Note: the PDK is modified. The flow below ran on ASAP7 with modified .lib files, in which the cells' delays, pin capacitances and power were randomly rescaled. The results are therefore not those of the original ASAP7. The other PDK files (.lef, .gds, wire RC) are unchanged.

`config.mk`:
```
export PLATFORM = asap7
export DESIGN_NAME = plru_evict_writeback_flat
export DESIGN_NICKNAME = d
export VERILOG_FILES = /design/src/rtl/plru_evict_writeback_if.sv /design/src/rtl/plru_evict_writeback.sv /design/src/flat_wrapper.sv
export SDC_FILE = /design/constraint.sdc
export NUM_CORES = 1
export LEC_CHECK = 0
export ABC_AREA = 1
export BUFFER_PORTS_ARGS = -buffer_cell BUFx4_ASAP7_75t_R
export CAP_MARGIN = 30
export CORE_UTILIZATION = 34
export CORNER = TC
export DETAILED_ROUTE_END_ITERATION = 10
export PLACE_DENSITY = 0.63
export SYNTH_ARGS = -nofsm -noshare
export SYNTH_HDL_FRONTEND = slang
export SYNTH_SLANG_ARGS = --single-unit
export TC_NLDM_LIB_FILES = /design/modified/asap7sc7p5t_AO_RVT_TT_nldm_211120.lib /design/modified/asap7sc7p5t_INVBUF_RVT_TT_nldm_220122.lib /design/modified/asap7sc7p5t_OA_RVT_TT_nldm_211120.lib /design/modified/asap7sc7p5t_SIMPLE_RVT_TT_nldm_211120.lib /design/modified/asap7sc7p5t_SEQ_RVT_TT_nldm_220123.lib
```
`constraint.sdc`:
```
# times in ps, capacitances in fF
create_clock -name clk -period 380 [get_ports clk]
set_input_delay 76 -clock clk [delete_from_list [all_inputs] [get_ports clk]]
set_output_delay 76 -clock clk [all_outputs]
set_load 2 [all_outputs]
```
`src/rtl/plru_evict_writeback_if.sv`:
```
// Bus bundle for plru_evict_writeback: insert, hit touch, PLRU touch,
// victim input, evict output and status.
interface plru_evict_writeback_if #(
  parameter int unsigned LG2_DEPTH = 3,
  parameter int unsigned DW        = 32
);
  logic                 ins_valid;
  logic                 ins_ready;
  logic [DW-1:0]        ins_data;
  logic [LG2_DEPTH-1:0] victim_idx;
  logic                 hit_valid;
  logic [LG2_DEPTH-1:0] hit_index;
  logic                 hit_ready;
  logic                 touch_valid;
  logic [LG2_DEPTH-1:0] touch_index;
  logic                 evict_valid;
  logic                 evict_ready;
  logic [LG2_DEPTH-1:0] evict_index;
  logic [DW-1:0]        evict_data;
  logic [LG2_DEPTH:0]   occupancy;
  logic                 full;

  modport slave (
    input  ins_valid, ins_data, victim_idx, hit_valid, hit_index, evict_ready,
    output ins_ready, hit_ready, touch_valid, touch_index, evict_valid, evict_index,
           evict_data, occupancy, full
  );

  modport master (
    output ins_valid, ins_data, victim_idx, hit_valid, hit_index, evict_ready,
    input  ins_ready, hit_ready, touch_valid, touch_index, evict_valid, evict_index,
           evict_data, occupancy, full
  );
endinterface

```
`src/rtl/plru_evict_writeback.sv`:
```
// Eviction-side controller for a binary-tree PLRU: fills free slots directly,
// and when full streams the PLRU victim out before refilling that slot.
module plru_evict_writeback #(
  parameter int unsigned LG2_DEPTH = 3,
  parameter int unsigned DW        = 32
) (
  input logic                   clk,
  input logic                   resetn,
  plru_evict_writeback_if.slave bus
);
  localparam int unsigned Depth = 2 ** LG2_DEPTH;

  typedef enum logic [1:0] {StIdle, StEvict, StFill} state_e;

  state_e               state_q, state_d;
  logic [Depth-1:0]     vld_q, vld_d;
  logic [LG2_DEPTH:0]   occ_q, occ_d;
  logic [LG2_DEPTH-1:0] target_q, target_d;
  logic [DW-1:0]        pend_q, pend_d;
  logic [LG2_DEPTH-1:0] evict_index_q, evict_index_d;
  logic [DW-1:0]        evict_data_q, evict_data_d;
  logic [DW-1:0]        mem_q [Depth];

  logic                 full;
  logic                 accept;
  logic                 fill_now;
  logic                 int_touch;
  logic [LG2_DEPTH-1:0] free_idx;

  // Lowest-index free slot; scanning downward leaves the lowest match last.
  always_comb begin
    free_idx = '0;
    for (int i = Depth - 1; i >= 0; i--) begin
      if (!vld_q[i]) free_idx = LG2_DEPTH'(i);
    end
  end

  assign full      = (occ_q == (LG2_DEPTH + 1)'(Depth));
  assign accept    = bus.ins_valid && (state_q == StIdle);
  assign fill_now  = accept && !full;
  assign int_touch = fill_now || (state_q == StFill);

  // Handshake outputs and touch arbitration; internal fills win over hits.
  always_comb begin
    bus.ins_ready   = (state_q == StIdle);
    bus.hit_ready   = !int_touch;
    bus.touch_valid = int_touch || bus.hit_valid;
    bus.touch_index = bus.hit_index;
    if (fill_now) begin
      bus.touch_index = free_idx;
    end else if (state_q == StFill) begin
      bus.touch_index = target_q;
    end
    bus.evict_valid = (state_q == StEvict);
    bus.evict_index = evict_index_q;
    bus.evict_data  = evict_data_q;
    bus.occupancy   = occ_q;
    bus.full        = full;
  end

  // Next-state logic for the FSM and bookkeeping registers.
  always_comb begin
    state_d       = state_q;
    vld_d         = vld_q;
    occ_d         = occ_q;
    target_d      = target_q;
    pend_d        = pend_q;
    evict_index_d = evict_index_q;
    evict_data_d  = evict_data_q;
    unique case (state_q)
      StIdle: begin
        if (fill_now) begin
          vld_d[free_idx] = 1'b1;
          occ_d           = occ_q + 1'b1;
        end else if (accept) begin
          // Victim is sampled now; later changes on victim_idx are ignored.
          target_d      = bus.victim_idx;
          pend_d        = bus.ins_data;
          evict_index_d = bus.victim_idx;
          evict_data_d  = mem_q[bus.victim_idx];
          state_d       = StEvict;
        end
      end
      StEvict: begin
        if (bus.evict_ready) state_d = StFill;
      end
      StFill: begin
        state_d = StIdle;
      end
      default: state_d = StIdle;
    endcase
  end

  // Control state with asynchronous reset.
  always_ff @(posedge clk or negedge resetn) begin
    if (!resetn) begin
      state_q       <= StIdle;
      vld_q         <= '0;
      occ_q         <= '0;
      target_q      <= '0;
      pend_q        <= '0;
      evict_index_q <= '0;
      evict_data_q  <= '0;
    end else begin
      state_q       <= state_d;
      vld_q         <= vld_d;
      occ_q         <= occ_d;
      target_q      <= target_d;
      pend_q        <= pend_d;
      evict_index_q <= evict_index_d;
      evict_data_q  <= evict_data_d;
    end
  end

  // Data store; contents are meaningful only where vld is set.
  always_ff @(posedge clk) begin
    if (fill_now) begin
      mem_q[free_idx] <= bus.ins_data;
    end else if (state_q == StFill) begin
      mem_q[target_q] <= pend_q;
    end
  end
endmodule

```
`src/flat_wrapper.sv`:
```
// flat-port wrapper written by rule: the top's interface ports become plain ports
module plru_evict_writeback_flat 
#(
  parameter int unsigned LG2_DEPTH = 3,
  parameter int unsigned DW        = 32
)
  (clk, resetn, bus_ins_valid, bus_ins_data, bus_victim_idx, bus_hit_valid, bus_hit_index, bus_evict_ready, bus_ins_ready, bus_hit_ready, bus_touch_valid, bus_touch_index, bus_evict_valid, bus_evict_index, bus_evict_data, bus_occupancy, bus_full);
  plru_evict_writeback_if #(.LG2_DEPTH(LG2_DEPTH), .DW(DW)) bus_i ();
  input logic clk;
  input logic resetn;
  input wire logic [$bits(bus_i.ins_valid)-1:0] bus_ins_valid;
  input wire logic [$bits(bus_i.ins_data)-1:0] bus_ins_data;
  input wire logic [$bits(bus_i.victim_idx)-1:0] bus_victim_idx;
  input wire logic [$bits(bus_i.hit_valid)-1:0] bus_hit_valid;
  input wire logic [$bits(bus_i.hit_index)-1:0] bus_hit_index;
  input wire logic [$bits(bus_i.evict_ready)-1:0] bus_evict_ready;
  output wire logic [$bits(bus_i.ins_ready)-1:0] bus_ins_ready;
  output wire logic [$bits(bus_i.hit_ready)-1:0] bus_hit_ready;
  output wire logic [$bits(bus_i.touch_valid)-1:0] bus_touch_valid;
  output wire logic [$bits(bus_i.touch_index)-1:0] bus_touch_index;
  output wire logic [$bits(bus_i.evict_valid)-1:0] bus_evict_valid;
  output wire logic [$bits(bus_i.evict_index)-1:0] bus_evict_index;
  output wire logic [$bits(bus_i.evict_data)-1:0] bus_evict_data;
  output wire logic [$bits(bus_i.occupancy)-1:0] bus_occupancy;
  output wire logic [$bits(bus_i.full)-1:0] bus_full;
  assign bus_i.ins_valid = bus_ins_valid;
  assign bus_i.ins_data = bus_ins_data;
  assign bus_i.victim_idx = bus_victim_idx;
  assign bus_i.hit_valid = bus_hit_valid;
  assign bus_i.hit_index = bus_hit_index;
  assign bus_i.evict_ready = bus_evict_ready;
  assign bus_ins_ready = bus_i.ins_ready;
  assign bus_hit_ready = bus_i.hit_ready;
  assign bus_touch_valid = bus_i.touch_valid;
  assign bus_touch_index = bus_i.touch_index;
  assign bus_evict_valid = bus_i.evict_valid;
  assign bus_evict_index = bus_i.evict_index;
  assign bus_evict_data = bus_i.evict_data;
  assign bus_occupancy = bus_i.occupancy;
  assign bus_full = bus_i.full;
  plru_evict_writeback #(.LG2_DEPTH(LG2_DEPTH), .DW(DW)) u_core (.clk(clk), .resetn(resetn), .bus(bus_i));
endmodule
```
`asap7_excerpts/config.mk`:
```
# Some lines of asap7/config.mk
# A value set with ?= is a default, which the design's own settings replace.
export DONT_USE_CELLS          = *x1p*_ASAP7* *xp*_ASAP7*
export DONT_USE_CELLS          += SDF* ICG*
export IO_PLACER_H             ?= M4
export IO_PLACER_V             ?= M5
export MIN_ROUTING_LAYER       ?= M2
export MIN_CLK_ROUTING_LAYER   ?= M4
export MAX_ROUTING_LAYER       ?= M7
```
`asap7_excerpts/tech.lef`:
```
# Some lines of asap7/lef/asap7_tech_1x_201209.lef
LAYER M2
  TYPE ROUTING ;
  DIRECTION HORIZONTAL ;
  WIDTH 0.018 ;
  PITCH 0.045 0.036 ;
END M2
LAYER M3
  TYPE ROUTING ;
  DIRECTION VERTICAL ;
  PITCH 0.036 ;
  WIDTH 0.018 ;
END M3
LAYER M4
  TYPE ROUTING ;
  DIRECTION HORIZONTAL ;
  PITCH 0.048 ;
  WIDTH 0.024 ;
END M4
LAYER M5
  TYPE ROUTING ;
  DIRECTION VERTICAL ;
  PITCH 0.048 ;
  WIDTH 0.024 ;
END M5
LAYER M6
  TYPE ROUTING ;
  DIRECTION HORIZONTAL ;
  PITCH 0.064 ;
  WIDTH 0.032 ;
END M6
LAYER M7
  TYPE ROUTING ;
  DIRECTION VERTICAL ;
  PITCH 0.064 ;
  WIDTH 0.032 ;
  TYPE ROUTING ;
  DIRECTION VERTICAL ;
END M7
# Some lines of asap7/lef/asap7sc7p5t_28_R_1x_220121a.lef
SITE asap7sc7p5t
  CLASS CORE ;
  SIZE 0.054 BY 0.270 ;
END asap7sc7p5t
```
`asap7_excerpts/setRC.tcl`:
```
# Some lines of asap7/setRC.tcl
# kohm/um and fF/um, for estimates until the routed wires are extracted.
set_layer_rc -layer M2 -resistance 4.62311E-02 -capacitance 1.84542E-01
set_layer_rc -layer M3 -resistance 3.63251E-02 -capacitance 1.53955E-01
set_layer_rc -layer M4 -resistance 2.03083E-02 -capacitance 1.89434E-01
set_layer_rc -layer M5 -resistance 1.93005E-02 -capacitance 1.71593E-01
set_layer_rc -layer M6 -resistance 1.18619E-02 -capacitance 1.76146E-01
set_layer_rc -layer M7 -resistance 1.25311E-02 -capacitance 1.47030E-01
set_wire_rc -signal -resistance 3.23151E-02 -capacitance 1.73323E-01
set_wire_rc -clock -resistance 5.13971E-02 -capacitance 1.44549E-01
```
`asap7_excerpts/modified/cells.lib`:
```
/* modified .lib: these are not the original PDK's values */
/* Excerpt of the modified library that the flow read. Cells: for some kinds of gate, the type with
   the most instances after synthesis of run 1. Some cells of the worst setup path after synthesis
   of run 1 are included. Some of that path's arcs have their delay table, with only the index
   points near the path's slews and loads. The other tables are samples, cut to their first index
   points. All files have the units and conditions of the first. Everything else is left out. */
/* /design/modified/asap7sc7p5t_AO_RVT_TT_nldm_211120.lib (modified) */
library (asap7sc7p5t_AO_RVT_TT_nldm_211120) {
  delay_model : table_lookup;
  capacitive_load_unit (1,ff);
  leakage_power_unit : "1pW";
  time_unit : "1ps";
  voltage_unit : "1V";
  nom_voltage : 0.7;
  lu_table_template (delay_template_7x7_x1) {
    variable_1 : input_net_transition;
    variable_2 : total_output_net_capacitance;
  }
  cell (AO21x1_ASAP7_75t_R) {
    area : 0.08748;
    leakage_power () {
      value : 66.7332;
    }
    pin (Y) {
      direction : output;
      function : "(A1 * A2) + (B)";
      max_capacitance : 46.08;
      timing () {
        related_pin : "A1";
        timing_sense : positive_unate;
        timing_type : combinational;
        cell_rise (delay_template_7x7_x1) {
          index_1 ("5, 10, 20");
          index_2 ("0.72, 1.44");
          values ( \
            "29.9547, 35.8341", \
            "31.9451, 37.8216", \
            "35.6012, 41.484" \
          );
        }
      }
    }
    pin (A1) {
      direction : input;
      capacitance : 0.66723;
    }
    pin (A2) {
      direction : input;
      capacitance : 0.684024;
    }
    pin (B) {
      direction : input;
      capacitance : 0.684884;
    }
  }
}
/* /design/modified/asap7sc7p5t_INVBUF_RVT_TT_nldm_220122.lib (modified) */
library (asap7sc7p5t_INVBUF_RVT_TT_nldm_211120) {
  lu_table_template (delay_template_7x7_x1) {
    variable_1 : input_net_transition;
    variable_2 : total_output_net_capacitance;
  }
  power_lut_template (power_template_7x7_x1) {
    variable_1 : input_transition_time;
    variable_2 : total_output_net_capacitance;
  }
  cell (BUFx2_ASAP7_75t_R) {
    area : 0.0729;
    leakage_power () {
      value : 137.79;
    }
    pin (Y) {
      direction : output;
      function : "A";
      max_capacitance : 92.16;
      timing () {
        related_pin : "A";
        timing_sense : positive_unate;
        timing_type : combinational;
        cell_rise (delay_template_7x7_x1) {
          index_1 ("40, 80");
          index_2 ("5.76, 11.52");
          values ( \
            "55.6844, 73.0154", \
            "66.9225, 84.3466" \
          );
        }
      }
    }
    pin (A) {
      direction : input;
      capacitance : 0.528936;
    }
  }
  cell (INVx1_ASAP7_75t_R) {
    area : 0.04374;
    leakage_power () {
      value : 60.3674;
    }
    pin (Y) {
      direction : output;
      function : "!A";
      max_capacitance : 46.08;
      timing () {
        related_pin : "A";
        timing_sense : negative_unate;
        timing_type : combinational;
        cell_fall (delay_template_7x7_x1) {
          index_1 ("10, 20");
          index_2 ("0.72, 1.44, 2.88, 5.76");
          values ( \
            "7.48163, 9.85481, 14.3917, 23.4247", \
            "9.80292, 12.9731, 17.8496, 26.8661" \
          );
        }
      }
      internal_power () {
        related_pin : "A";
        rise_power (power_template_7x7_x1) {
          index_1 ("5, 10");
          index_2 ("0.72, 1.44, 2.88");
          values ( \
            "0.131302, 0.134738, 0.137058", \
            "0.125536, 0.128777, 0.12977" \
          );
        }
      }
    }
    pin (A) {
      direction : input;
      capacitance : 0.539337;
    }
  }
}
/* /design/modified/asap7sc7p5t_OA_RVT_TT_nldm_211120.lib (modified) */
library (asap7sc7p5t_OA_RVT_TT_nldm_211120) {
  lu_table_template (delay_template_7x7_x1) {
    variable_1 : input_net_transition;
    variable_2 : total_output_net_capacitance;
  }
  cell (OAI21x1_ASAP7_75t_R) {
    area : 0.11664;
    leakage_power () {
      value : 165.3;
    }
    pin (Y) {
      direction : output;
      function : "(!A1 * !A2) + (!B)";
      max_capacitance : 46.08;
      timing () {
        related_pin : "A1";
        timing_sense : negative_unate;
        timing_type : combinational;
        cell_rise (delay_template_7x7_x1) {
          index_1 ("5, 10, 20");
          index_2 ("0.72, 1.44");
          values ( \
            "17.977, 22.9356", \
            "20.6166, 25.625", \
            "26.0916, 31.36" \
          );
        }
      }
    }
    pin (A1) {
      direction : input;
      capacitance : 1.10128;
    }
    pin (A2) {
      direction : input;
      capacitance : 0.942972;
    }
    pin (B) {
      direction : input;
      capacitance : 1.23818;
    }
  }
}
/* /design/modified/asap7sc7p5t_SIMPLE_RVT_TT_nldm_211120.lib (modified) */
library (asap7sc7p5t_SIMPLE_RVT_TT_nldm_211120) {
  lu_table_template (delay_template_7x7_x1) {
    variable_1 : input_net_transition;
    variable_2 : total_output_net_capacitance;
  }
  power_lut_template (power_template_7x7_x1) {
    variable_1 : input_transition_time;
    variable_2 : total_output_net_capacitance;
  }
  cell (AND2x2_ASAP7_75t_R) {
    area : 0.08748;
    leakage_power () {
      value : 143.795;
    }
    pin (Y) {
      direction : output;
      function : "(A * B)";
      max_capacitance : 92.16;
      timing () {
        related_pin : "A";
        timing_sense : positive_unate;
        timing_type : combinational;
        cell_rise (delay_template_7x7_x1) {
          index_1 ("5, 10");
          index_2 ("1.44, 2.88");
          values ( \
            "25.9005, 30.6765", \
            "27.515, 32.2766" \
          );
        }
      }
    }
    pin (A) {
      direction : input;
      capacitance : 0.410827;
    }
    pin (B) {
      direction : input;
      capacitance : 0.447374;
    }
  }
  cell (NAND2x1_ASAP7_75t_R) {
    area : 0.08748;
    leakage_power () {
      value : 68.4266;
    }
    pin (Y) {
      direction : output;
      function : "(!A) + (!B)";
      max_capacitance : 46.08;
      internal_power () {
        related_pin : "B";
        rise_power (power_template_7x7_x1) {
          index_1 ("5, 10");
          index_2 ("0.72, 1.44, 2.88");
          values ( \
            "0.1842, 0.191528, 0.197462", \
            "0.176954, 0.182695, 0.189335" \
          );
        }
      }
    }
    pin (A) {
      direction : input;
      capacitance : 0.851557;
    }
    pin (B) {
      direction : input;
      capacitance : 0.851685;
    }
  }
  cell (NAND3x1_ASAP7_75t_R) {
    area : 0.16038;
    pin (Y) {
      direction : output;
      function : "(!A) + (!B) + (!C)";
      max_capacitance : 46.08;
      timing () {
        related_pin : "C";
        timing_sense : negative_unate;
        timing_type : combinational;
        cell_rise (delay_template_7x7_x1) {
          index_1 ("20, 40, 80");
          index_2 ("0.72, 1.44");
          values ( \
            "20.2715, 23.3184", \
            "27.4222, 31.0114", \
            "37.9028, 42.778" \
          );
        }
      }
    }
    pin (A) {
      direction : input;
      capacitance : 1.11248;
    }
    pin (B) {
      direction : input;
      capacitance : 1.08388;
    }
    pin (C) {
      direction : input;
      capacitance : 1.03888;
    }
  }
  cell (NOR2x1_ASAP7_75t_R) {
    area : 0.08748;
    leakage_power () {
      value : 55.8027;
    }
    pin (Y) {
      direction : output;
      function : "(!A * !B)";
      max_capacitance : 46.08;
      timing () {
        related_pin : "A";
        timing_sense : negative_unate;
        timing_type : combinational;
        cell_rise (delay_template_7x7_x1) {
          index_1 ("5, 10, 20");
          index_2 ("0.72, 1.44, 2.88");
          values ( \
            "13.1046, 17.066, 24.8702", \
            "15.2276, 19.2204, 27.0651", \
            "18.5984, 23.0413, 30.9281" \
          );
        }
      }
    }
    pin (A) {
      direction : input;
      capacitance : 1.14155;
    }
    pin (B) {
      direction : input;
      capacitance : 1.15959;
    }
  }
  cell (OR3x1_ASAP7_75t_R) {
    area : 0.08748;
    leakage_power () {
      value : 71.1263;
    }
    pin (Y) {
      direction : output;
      function : "(A) + (B) + (C)";
      max_capacitance : 46.08;
      timing () {
        related_pin : "A";
        timing_sense : positive_unate;
        timing_type : combinational;
        cell_rise (delay_template_7x7_x1) {
          index_1 ("5, 10, 20");
          index_2 ("0.72, 1.44, 2.88");
          values ( \
            "14.7682, 18.1652, 24.6206", \
            "16.6282, 20.0187, 26.4844", \
            "19.8195, 23.2182, 29.6909" \
          );
        }
      }
    }
    pin (A) {
      direction : input;
      capacitance : 0.567849;
    }
    pin (B) {
      direction : input;
      capacitance : 0.53094;
    }
    pin (C) {
      direction : input;
      capacitance : 0.531214;
    }
  }
  cell (TIEHIx1_ASAP7_75t_R) {
    area : 0.04374;
    leakage_power () {
      value : 1.01713;
    }
    pin (H) {
      direction : output;
      function : "1";
    }
  }
  cell (XOR2x2_ASAP7_75t_R) {
    area : 0.16038;
    leakage_power () {
      value : 248.867;
    }
    pin (Y) {
      direction : output;
      function : "(A * !B) + (!A * B)";
      max_capacitance : 92.16;
      timing () {
        related_pin : "A";
        timing_sense : positive_unate;
        timing_type : combinational;
        when : "!B";
        cell_rise (delay_template_7x7_x1) {
          index_1 ("5, 10");
          index_2 ("1.44, 2.88");
          values ( \
            "21.5015, 25.1481", \
            "22.6275, 26.2716" \
          );
        }
      }
    }
    pin (A) {
      direction : input;
      capacitance : 1.16025;
    }
    pin (B) {
      direction : input;
      capacitance : 1.22476;
    }
  }
}
/* /design/modified/asap7sc7p5t_SEQ_RVT_TT_nldm_220123.lib (modified) */
library (asap7sc7p5t_SEQ_RVT_TT_nldm_220123) {
  lu_table_template (delay_template_7x7) {
    variable_1 : input_net_transition;
    variable_2 : total_output_net_capacitance;
  }
  power_lut_template (passive_power_template_7x1) {
    variable_1 : input_transition_time;
  }
  cell (DFFASRHQNx1_ASAP7_75t_R) {
    area : 0.37908;
    pin (QN) {
      direction : output;
      function : "IQN";
      max_capacitance : 46.08;
      timing () {
        related_pin : "CLK";
        timing_sense : non_unate;
        timing_type : rising_edge;
        cell_fall (delay_template_7x7) {
          index_1 ("5, 10");
          index_2 ("2.88, 5.76, 11.52");
          values ( \
            "74.6099, 89.5163, 113.509", \
            "76.5294, 91.4357, 115.433" \
          );
        }
      }
    }
    pin (CLK) {
      direction : input;
      capacitance : 0.495302;
    }
    pin (D) {
      direction : input;
      capacitance : 0.600997;
    }
    pin (RESETN) {
      direction : input;
      capacitance : 0.791575;
    }
    pin (SETN) {
      direction : input;
      capacitance : 1.15501;
    }
    ff (IQN,IQNN) {
      clear : "!SETN";
      clocked_on : "CLK";
      next_state : "!D";
      preset : "!RESETN";
    }
  }
  cell (DFFHQNx1_ASAP7_75t_R) {
    area : 0.2916;
    leakage_power () {
      value : 176.897;
    }
    pin (QN) {
      direction : output;
      function : "IQN";
      max_capacitance : 46.08;
    }
    pin (CLK) {
      direction : input;
      capacitance : 0.507968;
      internal_power () {
        when : "(!D * !QN)";
        fall_power (passive_power_template_7x1) {
          index_1 ("5, 10, 20");
          values ( \
            "0.608267, 0.604629, 0.598376" \
          );
        }
      }
    }
    pin (D) {
      direction : input;
      capacitance : 0.59794;
    }
    ff (IQN,IQNN) {
      clocked_on : "CLK";
      next_state : "!D";
    }
  }
}
```
(results with the modified .lib)
; Cells and area after synthesis of run 1, for the excerpt's cell types
[synth_cells_by_type]
columns = cell_type, count, area_um2
row1 = NAND2x1, 495, 43.303
row2 = INVx1, 450, 19.683
row3 = NAND3x1, 357, 57.256
row4 = DFFHQNx1, 256, 74.650
row5 = AO21x1, 135, 11.810
row6 = OAI21x1, 132, 15.396
row7 = DFFASRHQNx1, 81, 30.705
row8 = BUFx2, 75, 5.468
row9 = NOR2x1, 5, 0.437
row10 = OR3x1, 4, 0.350
row11 = XOR2x2, 3, 0.481
row12 = AND2x2, 2, 0.175
row13 = TIEHIx1, 1, 0.044
row14 = other types (16), 378, 53.246
row15 = all cells, 2374, 313.003

; Cell delays on the worst setup path before layout of run 1
; Ideal clock, no wire load.
[synth_path_start]
kind = register to register
launch_clk_at_ps = 0.0
[synth_path_arcs]
columns = cell_type, arc, edges, input_transition_ps, load_cap_fF, arc_delay_ps, out_arrival_ps
row1 = DFFASRHQNx1, CLK->QN, rise->fall, 0.0, 3.11, 73.9, 73.9
row2 = INVx1, A->Y, fall->rise, 44.0, 2.27, 25.2, 99.1
row3 = NAND2x2, B->Y, rise->fall, 29.6, 5.40, 20.4, 119.5
row4 = NAND2x1, A->Y, fall->rise, 26.7, 0.54, 17.3, 136.8
row5 = INVx1, A->Y, rise->fall, 16.6, 1.93, 13.5, 150.3
row6 = NAND3x1, A->Y, fall->rise, 16.1, 3.07, 24.1, 174.4
row7 = NAND2x1, B->Y, rise->fall, 42.1, 2.55, 22.7, 197.2
row8 = NAND3x1, C->Y, fall->rise, 27.2, 1.04, 24.3, 221.4
row9 = INVx2, A->Y, rise->fall, 25.7, 3.89, 15.7, 237.1
row10 = NAND3x1, A->Y, fall->rise, 17.9, 3.48, 26.4, 263.6
row11 = BUFx2, A->Y, rise->rise, 51.9, 8.50, 67.3, 330.8
row12 = NAND2x1, B->Y, rise->fall, 62.1, 1.59, 20.8, 351.6
row13 = NAND2x2, A->Y, fall->rise, 25.2, 0.60, 15.6, 367.2
[synth_path_end]
arrival_ps = 367.2
required_time_ps = 357.0
setup_slack_ps = -10.2

(results with the modified .lib)
==> impl_metrics.py, run 1 <==
metrics = {
    "outcome": {
        "status": "complete, but fails checks",
        "violations": "negative setup slack",
    },
    "synth": {
        "yosysUniqueCellTypes": 29,
        "yosysTopAreaCellShare": 0.238,
        "synth_area_um2": 313,
        "ys_seq_area_frac": 0.337,
        "synthTopCellsByArea": "DFFHQNx1, NAND3x1, NAND2x1",
        "syn_avg_cell_area_um2": 0.132,
        "ys_seq_elements": 337,
        "netlist_instances": 2374,
        "yosys.area.top_type": "DFFHQNx1",
        "synth-warning-count": 1,
    },
    "drt": {
        "m3_length_um": 3320,
        "m2_length_um": 2740,
        "drtAntennaViolNets": 0,
        "vias": 19300,
        "routed_wl_um": 6570,
        "firstDrtPassIters": 4,
        "viasPerCell": 6.57,
        "drcViolationCount": 0,
        "m4RoutedLength_um": 434,
        "drt_iter0_markers": 257,
        "wl_per_cell_um": 2.24,
    },
    "power": {
        "power.density_mw_per_mm2": 13800,
        "ir_drop_mv": 6.32,
        "p_leak_nw": 309,
    },
    "timing": {
        "fin_ws_ps": -160,
        "slew_headroom": 0.347,
        "fin_crit_sh": 1.42,
        "finClkSkew_ps": 13.1,
        "setup_violations": 272,
        "finalSetupTns_ps": -21488,
        "post-route-min-period_ps": 540,
        "fmax_mhz": 1850,
        "finalHoldViolCount": 0,
        "slew_viol_final": 0,
        "worst_pin_slew_ps": 209,
        "rsz0062_at_grt": "yes",
    },
    "worst_hold_path": {
        "hold_path.class": "in2reg",
        "hold_end": "u_core.state_q[1]",
        "holdCritStartpoint": "bus_evict_ready",
        "hold_path_depth": 5,
    },
    "setup_path": {
        "slowest_stage": "DFFASRHQNx1",
        "cp.required_ps": 304,
        "reg2reg_to": "u_core.mem_q[0][10]",
        "reg2reg_depth": 16,
        "crit_chain": "BUFx3 > NAND2x2 > INVx3 > NAND2x2 > INVx2 > NAND2x2 > BUFx6f > INVx4 > AND3x1 > INVx1 > OAI21x1 > BUFx4f",
        "cp-end-kind": "primary output",
        "r2r_start": "u_core.state_q[1]",
        "crit_family": "buffers and inverters",
        "critPathMaxFanout": 3,
        "critical-path-max-stage-delay_ps": 79,
        "crit_top_cell": "NAND2x2",
        "arrival_ps": 464,
        "r2r_slack_ps": -111,
        "path_class": "reg2out",
        "start_kind": "flip-flop",
        "cp_num_buf_inv": 7,
    },
    "clocking": {
        "cts_tree": "built",
        "path_clk_slew_ps": 26,
        "numCtsBuffers": 20,
        "cts.sinks": 337,
        "cts_root_buf": "BUFx8",
        "clk_latency_ps": 144,
        "clockBufferDepth": 3,
        "h-tree-depth": 1,
    },
    "final_layout": {
        "finalInstanceArea_um2": 385,
        "finalNetCount": 2683,
        "mostFrequentLayoutCells": "INVx1, NAND2x2, NAND3x1",
        "area_growth_pct": 23.0,
        "final_common_cell": "INVx1",
        "antennaDiodeCount": 0,
        "layout-drive-gt1-share": 0.375,
    },
    "floorplan": {
        "core_um2": 916,
        "fp.dieW_um": 32.3,
        "start_util": 0.342,
        "die_y_um": 32.3,
        "rows": 112,
        "boundaryPins": 90,
        "die_area_mm2": 0.00105,
    },
    "grt": {
        "grt_first_pass_wirelength_um": 9830,
        "grt_pass1_vias": 17200,
        "groute.usage.overall": 0.0743,
        "overflow": 0,
        "grt_max_degree": 43,
    },
    "placed_design": {
        "dp_hpwl_um": 4260,
        "io_buffers": 89,
        "gp_congestion": 0.542,
        "postPlaceCellArea_um2": 333,
    },
    "run": {
        "cap_violations": 0,
    },
}
==> synth_stat cells, drive strengths merged <==
| library cell | n |
|---|---|
| AND2 | 2 |
| AND3 | 1 |
| AO21 | 135 |
| AOI22 | 2 |
| BUF | 182 |
| DFFASRHQN | 81 |
| DFFHQN | 256 |
| INV | 458 |
| NAND2 | 678 |
| NAND3 | 361 |
| NOR2 | 7 |
| OA21 | 67 |
| OAI21 | 132 |
| OR2 | 1 |
| OR3 | 4 |
| OR4 | 3 |
| TIEHI | 1 |
| XOR2 | 3 |
==> kinds of logic after synthesis <==
family                 share of synthesized area
AO/OA/AOI/OAI                              0.110
XOR/XNOR                                 0.00154
buffers and inverters                      0.136
flip-flops                                 0.337
other                                   0.000140
AND/OR/NAND/NOR                            0.416
==> per-stage QoR <==
| stage | util | std cells | hold WS [ps] | power, mW | setup slack, ps |
|---|---|---|---|---|---|
| 2_1_floorplan | - | 2454 | 52.5 | 3.82 | -7.61 |
| 3_3_place_gp | 0.363 | 2794 | 71.4 | 4.08 | -23.9 |
| 3_5_place_dp | 0.363 | 2794 | 71.6 | 4.08 | -23.6 |
| 4_1_cts | 0.399 | 2916 | 0.841 | 5.14 | -164 |
| 5_1_grt | 0.420 | 2935 | 0.132 | 5.50 | -182 |
| 6_report | 0.420 | 2935 | 7.56 | 5.31 | -160 |
==> worst register-to-register path, stage by stage (launching register included) <==
cell         delay, ps
DFFASRHQNx1         79
BUFx3               44
NAND2x2             13
INVx3               11
NAND2x2             12
INVx2                9
NAND2x2             15
NAND2x2             16
BUFx6f              34
NAND3x2             20
BUFx6f              35
NOR2x2              27
BUFx6f              57
BUFx3               41
BUFx6f              36
NAND3x2             20
NAND2x2             12
==> registers in the layout (all words and copies together), names as in the netlist <==
signal and count:
u_core.mem_q 256, u_core.bus.occupancy 4, u_core.vld_q 8, u_core.pend_q 32, u_core.bus.evict_data 32, u_core.state_q 2, u_core.target_q 3
==> routing by layer <==
| metal | vias to the layer above | share of wire | GRT usage |
|---|---|---|---|
| M1 | 7577 | - | - |
| M2 | 11000 | 0.42 | 0.190 |
| M3 | 642 | 0.51 | 0.151 |
| M4 | 64 | 0.066 | 0.0109 |
| M5 | 0 | 0.012 | 0.00762 |
| M6 | 0 | 0 | 0 |
| M7 | - | 0 | 0 |
==> power by group <==
part           switching [mW]  total, mW  internal, mW
registers               0.149       1.93          1.78
clock network           0.392      0.841         0.449
logic                    1.45       2.55          1.10
==> worst max path at each step <==
stage                            from            endpoint  slack (ps)  cells past startpoint
detailed placement  u_core.state_q[1]  bus_touch_index[1]         -24                      7
floorplan             u_core.vld_q[7]  u_core.mem_q[4][0]          -8                     13
CTS                 u_core.state_q[1]  bus_touch_index[1]        -164                     12
global route        u_core.state_q[1]  bus_touch_index[1]        -182                     12
finish              u_core.state_q[1]  bus_touch_index[1]        -160                     12
global placement    u_core.state_q[1]  bus_touch_index[1]         -24                      7
==> cell type report <==
| type | count | area [um^2] |
|---|---|---|
| clock buffers | 28 | 6.94 |
| repair inverters | 1 | 0.0729 |
| flip-flops and latches | 337 | 105 |
| well taps | 281 | 8.19 |
| clock inverters | 8 | 0.452 |
| tie cells | 81 | 3.54 |
| fillers | 4163 | 531 |
| repair buffers | 345 | 49.3 |
| inverters | 458 | 20.6 |
| multi-input cells | 1396 | 191 |
==> repair_timing <==
| action | 4_1_cts | 5_1_grt |
|---|---|---|
| setup buffers | 32 | 22 |
| cloned | 24 | 9 |
| resized for setup | 254 | 300 |
| hold endpoints to repair | 57 | 0 |
| pin swaps | 30 | 374 |
| setup endpoints to repair | 261 | 328 |
| hold buffers | 35 | 0 |
Note: power is estimated with default switching activity, not from simulation.
==> inputs of run 2 (changes only) <==
Settings changed: GPL_TIMING_DRIVEN set to 0.
(results with the modified .lib)
==> run 2 against run 1 <==
Against the previous run:
- the run still ends with negative setup slack unresolved
- sequential share of layout area up 1.6 points
- core utilization down 2.3 points
- die area unchanged
- routed wire length up 13%
- power down 1.7%
- sequential cell count unchanged
- clock skew up 0.63 ps
- global-route usage up 0.90 points
- design area down 5.5%
- worst setup slack better by 8.2 ps
==> impl_metrics.py, run 2 (same netlist as run 1, synthesis figures left out) <==
metrics = {
    "outcome": {
        "status": "complete, but fails checks",
        "violations": "negative setup slack",
    },
    "drt": {
        "drtAntennaViolNets": 0,
        "firstDrtPassIters": 4,
        "routed_wl_um": 7430,
        "wl_per_cell_um": 2.49,
        "m3_length_um": 3640,
        "m4RoutedLength_um": 545,
        "viasPerCell": 6.60,
        "vias": 19700,
        "drt_iter0_markers": 272,
        "m2_length_um": 3130,
        "drcViolationCount": 0,
    },
    "final_layout": {
        "largest_reg_flops": 256,
        "post-route-util": 0.397,
        "final_common_cell": "NAND2x1",
        "finalInstanceArea_um2": 364,
        "largest_register": "u_core.mem_q",
        "antennaDiodeCount": 0,
        "finalNetCount": 2732,
        "multi_input_area_um2": 167,
        "nFillCells": 4439,
        "mostFrequentLayoutCells": "NAND2x1, INVx1, NAND3x1",
        "area_growth_pct": 16.3,
        "final_cells": 2984,
        "layout-drive-gt1-share": 0.268,
        "final-seq-area_um2": 105,
    },
    "timing": {
        "worst_pin_slew_ps": 147,
        "fmax_mhz": 1880,
        "rsz0062_at_grt": "yes",
        "finalHoldViolCount": 0,
        "worst_hold_slack_ps": 14.6,
        "slew_viol_final": 0,
        "finalSetupTns_ps": -26130,
        "slew_headroom": 0.542,
        "post-route-min-period_ps": 532,
        "setup_violations": 330,
        "fin_ws_ps": -152,
        "fin_crit_sh": 1.40,
        "finClkSkew_ps": 13.7,
    },
    "power": {
        "ir_drop_mv": 5.49,
        "power_mw": 5.22,
        "p_leak_nw": 289,
        "power.density_mw_per_mm2": 14400,
    },
    "floorplan": {
        "core_um2": 916,
        "die_area_mm2": 0.00105,
        "fp.dieW_um": 32.3,
        "boundaryPins": 90,
        "start_util": 0.342,
        "die_y_um": 32.3,
        "rows": 112,
    },
    "clocking": {
        "cts_root_buf": "BUFx8",
        "h-tree-depth": 1,
        "clk_latency_ps": 145,
        "cts.sinks": 337,
        "clockBufferDepth": 3,
        "numCtsBuffers": 21,
        "cts_tree": "built",
        "path_clk_slew_ps": 26,
    },
    "setup_path": {
        "r2r_start": "u_core.state_q[0]",
        "cp-end-kind": "primary output",
        "crit_chain": "BUFx3 > NAND2x2 > INVx3 > NAND2x2 > INVx2 > NAND2x2 > NAND2x2 > INVx3 > AOI22x1 > OAI21x1 > BUFx4f",
        "crit_start": "u_core.state_q[0]",
        "path_class": "reg2out",
        "slowest_stage": "DFFASRHQNx1",
        "reg2reg_depth": 16,
        "crit_top_cell": "NAND2x2",
        "critPathMaxFanout": 4,
        "reg2reg_to": "u_core.mem_q[3][13]",
        "cp.required_ps": 304,
        "start_kind": "flip-flop",
        "r2r_slack_ps": -118,
        "critical-path-max-stage-delay_ps": 77,
        "arrival_ps": 456,
    },
    "grt": {
        "grt_first_pass_wirelength_um": 10700,
        "grt_max_degree": 35,
        "grt_pass1_vias": 17500,
        "overflow": 0,
        "groute.usage.overall": 0.0833,
    },
    "placed_design": {
        "io_buffers": 88,
        "gp_congestion": 0.577,
        "preCtsSetupSlack_ps": -103,
        "postPlaceCellArea_um2": 335,
        "dp_hpwl_um": 5100,
        "dp_cells": 2825,
    },
    "worst_hold_path": {
        "hold_path_depth": 3,
        "holdCritStartpoint": "bus_ins_data[11]",
        "hold_end": "u_core.pend_q[11]",
        "hold_path.class": "in2reg",
    },
    "run": {
        "cap_violations": 0,
    },
}
[run 2: cell count changes in the layout (fill, tap and decap cells not counted), moves of 8 or more]
cell / change
NAND2x1: +242
NAND2x2: -242
NAND3x1: +72
NAND3x2: -72
BUFx2: +64
BUFx6f: -41
BUFx12f: +12
BUFx4f: +8
[run 2: worst max path at each step]
stage	to	slack [ps]	depth (start not counted)
6_report	bus_touch_index[0]	-152	11
5_1_grt	bus_touch_index[2]	-176	10
4_1_cts	bus_touch_index[1]	-161	11
3_5_place_dp	u_core.bus.evict_data[22]	-103	9
3_3_place_gp	u_core.bus.evict_data[22]	-103	9
2_1_floorplan	u_core.mem_q[4][0]	-8	13
[run 2: critical path, delay by kind of cell (launching register included)]
kind | cells | cell delay [ps]
buffers and inverters | 5 | 114
AOI/OAI and AO/OA | 2 | 64
and+or+nand+nor | 4 | 55
DFF | 1 | 77
[run 2: layer usage]
layer  GRT usage  part of all wire
M7             0            0.0012
M6             0                 0
M5        0.0101             0.013
M4        0.0143             0.073
M3         0.170              0.49
M2         0.209              0.42
[run 2: cell type report]
class,count,share of cell area
buffer,180,0.0746
clock buffer,31,0.0218
clock inverter,6,0.00124
inverter,458,0.0559
multi-input combinational,1396,0.459
sequential,337,0.290
tap,281,0.0225
tie,81,0.00974
timing repair buffer,214,0.0656
[run 2: repair_timing]
item / 4_1_cts / 5_1_grt
hold endpoints to repair: 53 / 0
gates resized for setup: 155 / 80
setup endpoints to repair: 313 / 332
hold buffers: 39 / 0
setup buffers: 27 / 24
cloned: 17 / 20
pin swaps: 10 / 11
[run 2: where the power goes]
part / internal, mW / switching [mW] / leakage, nW / total (mW)
registers: 1.78 / 0.156 / 55.8 / 1.93
clock network: 0.515 / 0.404 / 12.9 / 0.920
logic: 1.09 / 1.28 / 220 / 2.37
total: 3.39 / 1.84 / 289 / 5.22
==> inputs of run 3 (changes only) <==
Settings changed: CELL_PAD_IN_SITES_DETAIL_PLACEMENT set to 2, CELL_PAD_IN_SITES_GLOBAL_PLACEMENT set to 2, PLACE_DENSITY 0.63 to not set, PLACE_DENSITY_LB_ADDON set to 0.1, SKIP_LAST_GASP set to 1.
(results with the modified .lib)
==> run 3 against run 2 <==
Against the previous run:
- the run still ends with negative setup slack unresolved
- cell count grew 1.0%
- sequential share of layout area shrank 0.45 points
- clock-buffer cell count grew 3
- critical endpoint is now bus_touch_index[1]
- highest routed layer is now M5
==> impl_metrics.py, run 3 (same netlist as run 1, synthesis figures left out) <==
metrics = {
    "outcome": {
        "status": "complete, but fails checks",
        "violations": "negative setup slack",
    },
    "final_layout": {
        "final_cells": 3015,
        "finalNetCount": 2761,
        "mostFrequentLayoutCells": "NAND2x1, INVx1, NAND3x1",
        "layout-drive-gt1-share": 0.277,
        "antennaDiodeCount": 0,
        "largest_register": "u_core.mem_q",
        "largest_reg_flops": 256,
        "final_common_cell": "NAND2x1",
        "area_growth_pct": 18.1,
        "finalInstanceArea_um2": 370,
    },
    "placed_design": {
        "dp_hpwl_um": 6260,
        "dp_cells": 2825,
        "gp_congestion": 0.556,
        "postPlaceCellArea_um2": 335,
        "io_buffers": 88,
    },
    "floorplan": {
        "fp.dieW_um": 32.3,
        "die_area_mm2": 0.00105,
        "core_um2": 916,
        "start_util": 0.342,
        "die_y_um": 32.3,
        "boundaryPins": 90,
        "rows": 112,
    },
    "drt": {
        "drtAntennaViolNets": 0,
        "drcViolationCount": 0,
        "viasPerCell": 6.82,
        "drt_iter0_markers": 269,
        "vias": 20600,
        "routed_wl_um": 9330,
        "firstDrtPassIters": 3,
        "wl_per_cell_um": 3.10,
    },
    "setup_path": {
        "reg2reg_to": "u_core.mem_q[0][5]",
        "cp.required_ps": 304,
        "crit_family": "buffers and inverters",
        "start_kind": "flip-flop",
        "r2r_start": "u_core.state_q[0]",
        "critPathMaxFanout": 4,
        "arrival_ps": 470,
        "crit_chain": "INVx2 > NAND2x2 > BUFx6f > BUFx3 > NAND2x2 > INVx4 > AOI22x1 > OAI21x1 > BUFx4f",
        "cp-end-kind": "primary output",
        "critical-path-max-stage-delay_ps": 75,
        "crit_top_cell": "NAND2x2",
        "reg2reg_depth": 17,
        "cp_num_buf_inv": 5,
        "r2r_slack_ps": -154,
        "crit_path_end": "bus_touch_index[1]",
        "path_class": "reg2out",
        "critical_path_depth": 9,
        "slowest_stage": "DFFASRHQNx1",
        "crit_start": "u_core.state_q[1]",
    },
    "clocking": {
        "cts_root_buf": "BUFx8",
        "h-tree-depth": 1,
        "clk_latency_ps": 156,
        "cts.sinks": 337,
        "numCtsBuffers": 23,
        "clockBufferDepth": 3,
        "path_clk_slew_ps": 25,
        "cts_tree": "built",
    },
    "timing": {
        "fin_crit_sh": 1.44,
        "fin_ws_ps": -166,
        "finalSetupTns_ps": -33810,
        "slew_viol_final": 0,
        "finalHoldViolCount": 0,
        "post-route-min-period_ps": 546,
        "setup_violations": 332,
        "worst_pin_slew_ps": 184,
        "rsz0062_at_grt": "yes",
        "fmax_mhz": 1830,
        "slew_headroom": 0.426,
        "finClkSkew_ps": 16.1,
    },
    "power": {
        "power.density_mw_per_mm2": 14800,
        "ir_drop_mv": 6.15,
        "internal_power_mw": 3.53,
        "power_frac_comb": 0.469,
        "clkPwrFrac": 0.178,
        "p_leak_nw": 299,
        "power.switching_mw": 1.96,
        "power_switching_share": 0.357,
        "pwr-share-seq": 0.353,
    },
    "grt": {
        "grt_max_degree": 34,
        "overflow": 0,
        "grt_first_pass_wirelength_um": 12800,
        "grt_pass1_vias": 19800,
        "groute.usage.overall": 0.103,
    },
    "run": {
        "cap_violations": 0,
    },
    "worst_hold_path": {
        "hold_path.class": "in2async",
    },
}
==> run 3: cell count changes in the layout (fill, tap and decap cells not counted), moves of 4 or more <==
cell,previous run,this run
BUFx10,4,0
BUFx12f,72,87
BUFx2,104,113
BUFx8,4,8
NAND2x1,487,491
NAND2x2,191,187
NAND3x1,345,341
NAND3x2,16,20
==> run 3: worst register-to-register path: cells and delay by family, from the launching register on <==
kind | cells | stage delay [ps]
simple gates | 9 | 173
buf+inv | 8 | 255
flops | 1 | 83
==> run 3: power groups by stage <==
stage | logic, mW | registers, mW | clock network (mW)
after floorplan | 1.86 | 1.96 | 0
after global placement | 2.22 | 1.98 | 0
after detailed placement | 2.25 | 1.99 | 0
after CTS | 2.40 | 1.94 | 0.986
after global routing | 2.69 | 1.96 | 1.02
final | 2.58 | 1.94 | 0.975
==> run 3: stage by stage <==
stage | power [mW] | utilization | hold slack (ps) | setup WS (ps)
after floorplan | 3.82 | - | 52.5 | -7.61
after global placement | 4.20 | 0.365 | 67.4 | -125
after detailed placement | 4.24 | 0.366 | 67.8 | -126
after CTS | 5.32 | 0.391 | 0.910 | -179
after global routing | 5.66 | 0.404 | 0.629 | -191
final | 5.49 | 0.404 | 10.8 | -166
==> run 3: worst min-delay path by stage <==
stage                          startpoint                         to  slack (ps)  cells after the start
after floorplan                    resetn   u_core.bus.evict_data[0]          53                      0
after global placement    u_core.vld_q[0]            u_core.vld_q[0]          67                      1
after detailed placement  u_core.vld_q[0]            u_core.vld_q[0]          68                      1
after CTS                 bus_ins_data[1]           u_core.pend_q[1]         0.9                      3
after global routing      bus_ins_data[2]           u_core.pend_q[2]         0.6                      3
final                              resetn  u_core.bus.evict_data[23]          11                      4
==> run 3: layout make-up <==
type	instances	area, um^2
fillers	5338	546
multi-input cells	1396	167
flip-flops and latches	337	105
repair buffers	246	28.9
plain buffers	175	27.0
inverters	458	20.4
clock buffers	34	8.47
well taps	281	8.19
tie cells	81	3.54
clock inverters	7	0.525
==> run 3: what timing repair did <==
action	4_1_cts	5_1_grt
hold buffers	45	1
resized for setup	132	112
pin swaps	11	6
cloned	18	26
setup buffers	34	33
endpoints found under the setup margin	334	336
endpoints found under the hold margin	56	1
==> run 3: routing by layer <==
metal  part of all wire  vias up  wire length [um]  GRT usage
M1                    -     7793                 -          -
M2                 0.44    12200              4090      0.247
M3                 0.52      529              4810      0.224
M4                0.036       80               334     0.0128
M5                0.010        0                97    0.00984
M6                    0        0                 0          0
M7                    0        -                 0          0
